### config.mk
export PLATFORM = asap7
export DESIGN_NAME = pwm_duty_meter
export DESIGN_NICKNAME = d
export VERILOG_FILES = /design/src/rtl/pwm_pkg.sv /design/src/rtl/pwm_sync_edge.sv /design/src/rtl/pwm_duty_meter.sv
export SDC_FILE = /design/constraint.sdc
export NUM_CORES = 1
export LEC_CHECK = 0
export BUFFER_PORTS_ARGS = -buffer_cell BUFx4_ASAP7_75t_R
export CORE_UTILIZATION = 55
export CORNER = TC
export DETAILED_ROUTE_END_ITERATION = 10
export PLACE_DENSITY = 0.75
export SYNTH_ARGS = -nofsm -noshare
export SYNTH_HDL_FRONTEND = slang
export SYNTH_SLANG_ARGS = --single-unit
### constraint.sdc
# times in ps, capacitances in fF
create_clock -name clock -period 313 [get_ports clock]
set_input_delay 15.65 -clock clock [delete_from_list [all_inputs] [get_ports clock]]
set_output_delay 15.65 -clock clock [all_outputs]
set_load 2 [all_outputs]
### src/rtl/pwm_pkg.sv
// Purpose : shared types and constants for the PWM generator / duty-meter pair.
// Latency : n/a (package only).
// Backpressure : n/a (package only).
package pwm_pkg;

    // Period of the companion PWM generator, in clock cycles.
    localparam int PWM_PERIOD = 50;

    // Default width of the duty-meter high-time and period counters.
    localparam int CNT_W_DEF = 8;

    // Duty-meter measurement FSM states.
    typedef enum logic [1:0] {
        IDLE = 2'd0,
        HIGH = 2'd1,
        LOW  = 2'd2
    } state_t;

endpackage

### src/rtl/pwm_sync_edge.sv
// Purpose : synchronise an asynchronous 1-bit input and flag its rising/falling edges.
// Latency : SYNC_STAGES clocks from pin to o_lvl; edge flags are combinational on o_lvl.
// Backpressure : none; free-running every clock.
//
// Ports:
//   clock   - sole clock, rising edge
//   reset_n - asynchronous active-low reset, clears all flops to 0
//   i_async - asynchronous input
//   o_lvl   - synchronised level
//   o_rise  - o_lvl is 1 this cycle and was 0 last cycle
//   o_fall  - o_lvl is 0 this cycle and was 1 last cycle
module pwm_sync_edge #(
    parameter int SYNC_STAGES = 2   // must be at least 2
) (
    input  logic clock,
    input  logic reset_n,
    input  logic i_async,
    output logic o_lvl,
    output logic o_rise,
    output logic o_fall
);

    logic [SYNC_STAGES-1:0] r_sync;
    logic                   r_lvl_d;

    always_ff @(posedge clock or negedge reset_n) begin
        if (!reset_n) begin
            r_sync  <= '0;
            r_lvl_d <= 1'b0;
        end else begin
            r_sync  <= {r_sync[SYNC_STAGES-2:0], i_async};
            r_lvl_d <= r_sync[SYNC_STAGES-1];
        end
    end

    assign o_lvl  = r_sync[SYNC_STAGES-1];
    assign o_rise =  r_sync[SYNC_STAGES-1] & ~r_lvl_d;
    assign o_fall = ~r_sync[SYNC_STAGES-1] &  r_lvl_d;

endmodule

### src/rtl/pwm_duty_meter.sv
// Purpose : measure PWM high time and period (rising edge to rising edge) and flag stuck inputs.
// Latency : SYNC_STAGES+2 clocks from pin rising edge to meas_valid.
// Backpressure : valid held until accepted; a new measurement overwrites a pending one and sets meas_overrun.
//
// Ports:
//   clock, reset_n - rising-edge clock, asynchronous active-low reset
//   pwm_in         - PWM waveform, asynchronous to clock
//   meas_high      - high time of the last published measurement (cycles)
//   meas_period    - period of the last published measurement (cycles)
//   meas_timeout   - published measurement came from a stuck-input timeout
//   meas_overrun   - an unconsumed measurement was overwritten
//   meas_valid     - measurement available
//   meas_ready     - consumer accepts on meas_valid && meas_ready
module pwm_duty_meter
    import pwm_pkg::*;
#(
    parameter int CNT_W       = CNT_W_DEF,
    parameter int SYNC_STAGES = 2
) (
    input  logic             clock,
    input  logic             reset_n,
    input  logic             pwm_in,
    output logic [CNT_W-1:0] meas_high,
    output logic [CNT_W-1:0] meas_period,
    output logic             meas_timeout,
    output logic             meas_overrun,
    output logic             meas_valid,
    input  logic             meas_ready
);

    localparam logic [CNT_W-1:0] CNT_MAX   = '1;
    localparam logic [CNT_W-1:0] CNT_ONE   = CNT_W'(1);
    // Idle timeout fires on the cycle whose increment would reach CNT_MAX,
    // so a stuck input repeats a publish every CNT_MAX cycles.
    localparam logic [CNT_W-1:0] IDLE_LAST = CNT_MAX - CNT_ONE;

    logic w_s;
    logic w_rise;
    logic w_fall;

    pwm_sync_edge #(
        .SYNC_STAGES(SYNC_STAGES)
    ) u_sync (
        .clock  (clock),
        .reset_n(reset_n),
        .i_async(pwm_in),
        .o_lvl  (w_s),
        .o_rise (w_rise),
        .o_fall (w_fall)
    );

    state_t           r_state;
    logic [CNT_W-1:0] r_hi_cnt;
    logic [CNT_W-1:0] r_per_cnt;
    logic [CNT_W-1:0] r_idle_cnt;

    // Registered publish request, consumed by the handshake stage next cycle.
    logic             r_pub;
    logic [CNT_W-1:0] r_pub_high;
    logic [CNT_W-1:0] r_pub_period;
    logic             r_pub_to;

    always_ff @(posedge clock or negedge reset_n) begin
        if (!reset_n) begin
            r_state      <= IDLE;
            r_hi_cnt     <= '0;
            r_per_cnt    <= '0;
            r_idle_cnt   <= '0;
            r_pub        <= 1'b0;
            r_pub_high   <= '0;
            r_pub_period <= '0;
            r_pub_to     <= 1'b0;
        end else begin
            r_pub <= 1'b0;
            case (r_state)
                IDLE: begin
                    if (w_rise) begin
                        r_state    <= HIGH;
                        r_hi_cnt   <= CNT_ONE;
                        r_per_cnt  <= CNT_ONE;
                        r_idle_cnt <= '0;
                    end else if (r_idle_cnt == IDLE_LAST) begin
                        r_pub        <= 1'b1;
                        r_pub_high   <= w_s ? CNT_MAX : '0;
                        r_pub_period <= CNT_MAX;
                        r_pub_to     <= 1'b1;
                        r_idle_cnt   <= '0;
                    end else begin
                        r_idle_cnt <= r_idle_cnt + CNT_ONE;
                    end
                end
                HIGH: begin
                    // Every HIGH cycle advances the period, so saturation is checked first.
                    // hi_cnt never exceeds per_cnt, so it cannot pass CNT_MAX either.
                    if (r_per_cnt == CNT_MAX) begin
                        r_pub        <= 1'b1;
                        r_pub_high   <= r_hi_cnt;
                        r_pub_period <= CNT_MAX;
                        r_pub_to     <= 1'b1;
                        r_idle_cnt   <= '0;
                        r_state      <= IDLE;
                    end else if (w_fall) begin
                        r_per_cnt <= r_per_cnt + CNT_ONE;
                        r_state   <= LOW;
                    end else begin
                        r_hi_cnt  <= r_hi_cnt + CNT_ONE;
                        r_per_cnt <= r_per_cnt + CNT_ONE;
                    end
                end
                LOW: begin
                    if (w_rise) begin
                        r_pub        <= 1'b1;
                        r_pub_high   <= r_hi_cnt;
                        r_pub_period <= r_per_cnt;
                        r_pub_to     <= 1'b0;
                        r_hi_cnt     <= CNT_ONE;
                        r_per_cnt    <= CNT_ONE;
                        r_state      <= HIGH;
                    end else if (r_per_cnt == CNT_MAX) begin
                        r_pub        <= 1'b1;
                        r_pub_high   <= r_hi_cnt;
                        r_pub_period <= CNT_MAX;
                        r_pub_to     <= 1'b1;
                        r_idle_cnt   <= '0;
                        r_state      <= IDLE;
                    end else begin
                        r_per_cnt <= r_per_cnt + CNT_ONE;
                    end
                end
                default: begin
                    r_state <= IDLE;
                end
            endcase
        end
    end

    // Output handshake: a publish always wins; overrun only when the old
    // value is being dropped without having been accepted.
    always_ff @(posedge clock or negedge reset_n) begin
        if (!reset_n) begin
            meas_high    <= '0;
            meas_period  <= '0;
            meas_timeout <= 1'b0;
            meas_overrun <= 1'b0;
            meas_valid   <= 1'b0;
        end else if (r_pub) begin
            meas_high    <= r_pub_high;
            meas_period  <= r_pub_period;
            meas_timeout <= r_pub_to;
            meas_valid   <= 1'b1;
            meas_overrun <= meas_valid & ~meas_ready;
        end else if (meas_valid && meas_ready) begin
            meas_valid   <= 1'b0;
            meas_overrun <= 1'b0;
        end
    end

endmodule

==> results of run 1 <==
cells in the final DEF (no fill, tap or decap), types with 2 or more instances in the layout:
cell	n
AOI21x1	3
INVx5	2
OA21x2	35
AND3x1	5
OAI22x1	11
INVx2	2
NOR2x1	7
OA211x2	6
INVx1	56
AOI22x1	3
AO32x1	11
OAI21x1	7
DFFASRHQNx1	66
OR3x1	9
AO21x1	18
BUFx3	17
OA22x2	2
AND2x2	9
OR2x2	8
BUFx4	22
XNOR2x2	2
INVx3	3
TIEHIx1	66
AND4x1	2
BUFx2	22
AND5x1	2
NAND2x1	28
NOR3x1	2
OR4x1	7
critical path: stages, from the launching register on:
cell and delay, ps:
DFFASRHQNx1 78, OR4x1 58, OR3x1 40, AO22x2 44, OR2x2 37, OA211x2 38
state kept, by name, summed over array words and instances (netlist names):
signal / flops
r_pub_to: 1
r_per_cnt: 8
meas_period: 8
meas_overrun: 1
r_idle_cnt: 8
r_pub: 1
r_hi_cnt: 8
meas_high: 8
r_pub_period: 8
r_state: 2
meas_valid: 1
r_pub_high: 8
u_sync.r_lvl_d: 1
meas_timeout: 1
u_sync.r_sync: 2
through the flow:
step	utilization, %	instances
2_1_floorplan	-	389
3_3_place_gp	65.03	482
3_5_place_dp	65.03	482
4_1_cts	67.41	509
5_1_grt	67.83	512
6_report	67.83	512
logic make-up after synthesis:
family	Yosys count	share of synthesized area, %
and+or+nand+nor	81	15.34
xor gates and xnor gates	3	0.9889
other	1	0.08990
DFF	66	51.42
AOI/OAI and AO/OA	102	24.09
buffers and inverters	71	8.061
synth_stat cells (7+ instances only):
cell          n  area, um2
NOR2x1        7     0.6124
AO21x1       18      1.575
DFFASRHQNx1  66      25.02
AO32x1       11      1.283
OAI22x1      11      1.604
OR2x2         8     0.6998
INVx1        56      2.449
AND2x2        9     0.7873
NAND2x1      29      2.537
OAI21x1       7     0.8165
OR4x1         7     0.7144
OA21x2       35      3.572
BUFx2         7     0.5103
OR3x1         9     0.7873
power by group:
group,total [W],switching (W),internal [W],leakage (nW)
Combinational,0.000464,0.000226,0.000238,27.3
Clock,0.000137,0.0000958,0.0000414,1.27
Sequential,0.000404,0.0000645,0.000339,11.0
Total,0.00100,0.000386,0.000619,39.6
worst max path at each step:
stage / slack (ps) / endpoint / depth (start not counted)
6_report: 9 / r_idle_cnt[4] / 5
5_1_grt: 3 / r_pub_high[7] / 5
4_1_cts: 9 / r_pub_period[3] / 5
3_5_place_dp: 14 / r_pub_period[3] / 5
3_3_place_gp: 22 / r_pub_period[5] / 5
2_1_floorplan: 29 / r_idle_cnt[4] / 7
final cells by class:
class                   count  share of cell area, %
tie cells                  66                  4.962
clock inverters             6                 0.8772
flip-flops and latches     66                  43.01
well taps                  68                  3.409
clock buffers              10                  1.253
multi-input cells         186                  33.91
inverters                  58                  4.411
repair buffers             52                  8.170
routing by layer:
| metal | vias up | GRT usage (%) | routed length [um] |
|---|---|---|---|
| M3 | 150 | 14.32 | 380 |
| M2 | 1812 | 18.01 | 314 |
| M1 | 1262 | - | - |
| M7 | - | 0 | 0 |
| M5 | 0 | 2.114 | 13 |
| M4 | 13 | 2.375 | 57 |
| M6 | 0 | 0 | 0 |
timing repair:
| action | CTS | global route |
|---|---|---|
| setup buffers | 0 | 2 |
| endpoints found under the setup margin | 0 | 1 |
| hold buffers | 11 | 1 |
| gates resized for setup | 0 | 1 |
| endpoints found under the hold margin | 69 | 1 |
==> impl_metrics.csv, run 1 <==
group,metric,value,unit
status,status,"complete, no violations",
yosys,yosysWarningCount,1,
cts,clkTransAtPathRegs,38,ps
setup_path,r2r-start,"r_per_cnt[4]",
global_routing,grt_pass1_vias,2831,
sta,tightest_slew,228.7,ps
min_path,hold_class,"in -> reg",
route,antenna_left,0,
setup_path,rr_endpoint,"r_idle_cnt[4]",
setup_path,cp-startpoint,"r_per_cnt[4]",
place,gp_congestion,0.5600,
setup_path,arrival,363,ps
yosys,yosysSeqAreaShare,51.42,%
cts,cts.sinks,66,
place,dp_slack,13.89,ps
floorplanning,dieHeight,11.41,um
route,drtPass1Iterations,4,
yosys,syn_avg_cell_area,0.1502,um2
floorplanning,core.rowCount,34,
setup_path,critical_path_class,"reg -> reg",
cts,clk_latency,65,ps
sta,drv_slew,0,
yosys,ys_seq_elements,66,
global_routing,grt_max_degree,55,
place,dp_hpwl,553.4,um
power,powerDensity,17270,mW/mm2
run,maxCapViolations,0,
floorplanning,die-width,11.41,um
route,drtIter0Drc,100,
yosys,ys_async_sr_fraction,100.0,%
sta,setup_viol,0,
cts,cts_tree,"done",
min_path,hold-path-cell-count,5,
sta,tns,0,ps
final_layout,nFillCells,442,
cts,h-tree-depth,3,
power,leakagePower,39.60,nW
sta,rsz0062_at_grt,"false",
yosys,synth_cell_types,35,
final_layout,multi_input_area,19.73,um2
final_layout,diodes,0,
place,port_buffers,22,
sta,fin_hold_ws,10.42,ps
sta,min_period_over_period,97.18,%
setup_path,startpoint_type,"flop",
final_layout,seq_area,25.02,um2
sta,worst_slack,8.838,ps
route,drc,0,
floorplanning,start_util,56.73,%
route,wl_per_cell,1.496,um
setup_path,r2r_setup_slack,9,ps
final_layout,finalInstanceArea,58.17,um2
sta,finalCriticalPeriod,304.2,ps
final_layout,nNetsFinal,443,
final_layout,layout-drive-gt1-share,31.31,%
final_layout,area_growth,19.57,%
floorplanning,pin_count,23,
sta,hold_viol,0,
sta,finClkSkew,7.244,ps
cts,clock_path_buffers,2,
cts,clockRootBuffer,"BUFx2",
min_path,hold_path_end,"meas_overrun",
route,wl,766,um
setup_path,ff2ff_path_depth,5,
sta,relSlewSlack,28.54,%
global_routing,grt_pass1_wl,1303,um
global_routing,grt_usage,7.472,%
power,power.total,0.001005,W
place,dpl-instance-area,55.77,um2
yosys,synthesis.area,48.65,um2
min_path,hp-start,"meas_ready",
floorplanning,die-area,130.1,um2
setup_path,required,372,ps
yosys,syn_inst,324,
setup_path,worstSetupEndpointType,"flop",
sta,fmax,3288,MHz
route,vias_per_cell,6.322,
yosys,ys.flop_type,"DFFASRHQNx1",
route,via_count,3237,
floorplanning,core_region_area,85.76,um2
cts,numCtsBuffers,9,
power,vdd_drop_max,4.903,mV
global_routing,grt-ovfl-total,0,
setup_path,worstPathMaxFanout,11,
Note: power is estimated with default switching activity, not from simulation.
==> inputs of run 2 (changes only) <==
Settings changed: SYNTH_HIERARCHICAL set to 1, SYNTH_MINIMUM_KEEP_SIZE set to 0.
==> run 2 against run 1 <==
Effect of this change: synthesized cell count increased by 4.9%; final area increased by 1.1%; combinational power decreased by 2%; synthesized area increased by 1.5%; global-route usage increased by 0.23 points; power decreased by 1.5%; register-to-register slack improved by 2 ps; routed wire length decreased by 0.52%; highest routed layer unchanged.
==> impl_metrics.csv, run 2 <==
group,metric,value,unit
status,status,"complete, no violations",
floorplanning,dieHeight,11.48,um
route,wl_per_cell,1.457,um
route,vias_per_cell,6.164,
route,wl_m2,297,um
sta,fin_hold_ws,5.973,ps
setup_path,critical_path_class,"reg -> reg",
global_routing,grt_max_degree,65,
sta,hold_viol,0,
route,drtIter0Drc,138,
global_routing,grt_usage,7.706,%
place,port_buffers,22,
cts,numCtsBuffers,9,
yosys,ys_seq_elements,66,
power,leakagePower,40.79,nW
sta,relSlewSlack,68.91,%
yosys,syn_avg_cell_area,0.1453,um2
final_layout,layout_common_cells,"DFFASRHQNx1 (66), TIEHIx1 (66), INVx1 (60)",
route,drc,0,
final_layout,multi_input_area,20.32,um2
route,wl_m4,48,um
place,dp_hpwl,547.4,um
setup_path,worstSetupEndpointType,"flop",
floorplanning,core_region_area,86.75,um2
floorplanning,start_util,56.94,%
final_layout,diodes,0,
yosys,yosysSeqAreaShare,50.65,%
final_layout,nNetsFinal,454,
cts,h-tree-depth,3,
yosys,synth_top_area_share,50.65,%
cts,cts.sinks,66,
yosys,ys_async_sr_fraction,100.0,%
sta,drv_slew,0,
yosys,synth_cell_types,35,
run,maxCapViolations,0,
global_routing,grt_pass1_vias,3081,
place,dp_slack,20.94,ps
power,powerDensity,16820,mW/mm2
cts,clk_latency,66,ps
sta,fmax,3312,MHz
floorplanning,die-area,131.7,um2
yosys,synthesis.area,49.40,um2
final_layout,layout-drive-gt1-share,31.21,%
yosys,synth_area_leaders,"DFFASRHQNx1 (51%), OA21x2 (8.9%), INVx1 (5.3%), NAND2x1 (4.3%), NOR2x1 (3.2%)",
yosys,yosysTopAreaCell,"DFFASRHQNx1",
cts,clock_path_buffers,2,
route,drtPass1Iterations,4,
final_layout,seq_area,25.02,um2
yosys,yosysWarningCount,33,
sta,min_period_over_period,96.48,%
global_routing,grt-ovfl-total,0,
yosys,syn_inst,340,
final_layout,area_growth,19.10,%
sta,finalCriticalPeriod,302.0,ps
floorplanning,core.rowCount,34,
route,via_count,3224,
sta,rsz0062_at_grt,"false",
final_layout,post-route-util,67.82,%
yosys,post_synth_and_or_nand_nor_area_fraction,18.00,%
cts,clockRootBuffer,"BUFx2",
cts,clkTransAtPathRegs,37,ps
yosys,synthTopCellsByCount,"DFFASRHQNx1 (66), INVx1 (60), OA21x2 (43)",
global_routing,grt_pass1_wl,1371,um
cts,cts_tree,"done",
floorplanning,pin_count,23,
floorplanning,die-width,11.48,um
yosys,synth-adder-area-share,0,%
route,antenna_left,0,
sta,setup_viol,0,
sta,finClkSkew,6.951,ps
yosys,synth_comb_area_leader,"compound AO/OA/AOI/OAI gates",
yosys,synth_compound_area_share,21.19,%
sta,tightest_slew,99.49,ps
setup_path,required,360,ps
sta,tns,0,ps
route,dr_wl_m3,400,um
power,vdd_drop_max,4.870,mV
setup_path,arrival,349,ps
final_layout,nFillCells,467,
yosys,ys.flop_type,"DFFASRHQNx1",
yosys,synthMostInstantiatedCell,"DFFASRHQNx1",
min_path,hold_class,"in -> async",
route,wl,762,um
place,gp_congestion,0.5091,
yosys,synth_xor_area_share,1.948,%
setup_path,worstPathMaxFanout,17,
sta,worst_slack,11.02,ps
setup_path,startpoint_type,"flop",
==> run 2: stage by stage <==
stage,area [um2],std cells,total power [W]
2_1_floorplan,52.20,404,0.0007467
3_3_place_gp,56.54,495,0.0008469
3_5_place_dp,56.54,495,0.0008534
4_1_cts,58.76,522,0.0009933
5_1_grt,58.83,523,0.001033
6_report,58.83,523,0.0009893
==> run 2: cell families after synthesis <==
kind of cell,Yosys count
XOR/XNOR,6
AND/OR/NAND/NOR,95
other,2
buffers and inverters,76
flip-flops,66
AO/OA/AOI/OAI,95
==> run 2: final timing paths <==
| kind | from | endpoint | slack, ps | cells past startpoint |
|---|---|---|---|---|
| setup reg to reg | r_idle_cnt[2] | r_pub_period[7] | 11 | 5 |
| hold reg to reg | u_sync/r_sync[0] | u_sync/r_sync[1] | 43 | 1 |
| setup / recovery | r_idle_cnt[2] | r_pub_period[7] | 11 | 5 |
| max in group asynchronous | reset_n | meas_high[6] | 249 | 5 |
| hold / removal | reset_n | meas_period[3] | 6 | 5 |
| min in group clock | meas_ready | meas_valid | 10 | 5 |
==> run 2: power by group <==
| group | leakage (nW) | total (W) | switching (W) | internal [W] |
|---|---|---|---|---|
| clock network | 1.41 | 0.000143 | 0.000101 | 0.0000414 |
| logic | 28.2 | 0.000455 | 0.000217 | 0.000238 |
| registers | 11.2 | 0.000391 | 0.0000629 | 0.000328 |
==> run 2: repair_timing <==
action | in CTS | in global routing
hold buffers | 11 | 1
setup buffers | 0 | 0
endpoints found under the hold margin | 69 | 1
==> run 2: critical path, cell delays in order, from the launching register on <==
cell	delay (ps)
DFFASRHQNx1	80
OR4x1	46
OR5x1	56
OA21x2	52
OA21x2	35
NOR2x1	11
==> run 2: per-layer routing <==
| metal | vias up | share of wire [%] | global-route usage [%] |
|---|---|---|---|
| M1 | 1286 | - | - |
| M2 | 1803 | 39 | 17.94 |
| M3 | 117 | 52 | 15.63 |
| M4 | 18 | 6.3 | 1.803 |
| M5 | 0 | 2.0 | 2.394 |
| M6 | 0 | 0 | 0 |
| M7 | - | 0 | 0 |
==> run 2: layout make-up <==
class                      instances  share of cell area [%]
multi-input combinational        196                   34.55
tap                               68                   3.371
clock inverter                     7                   1.115
clock buffer                       9                   1.115
inverter                          62                   4.709
tie                               66                   4.907
timing repair buffer              49                   7.708
sequential                        66                   42.53
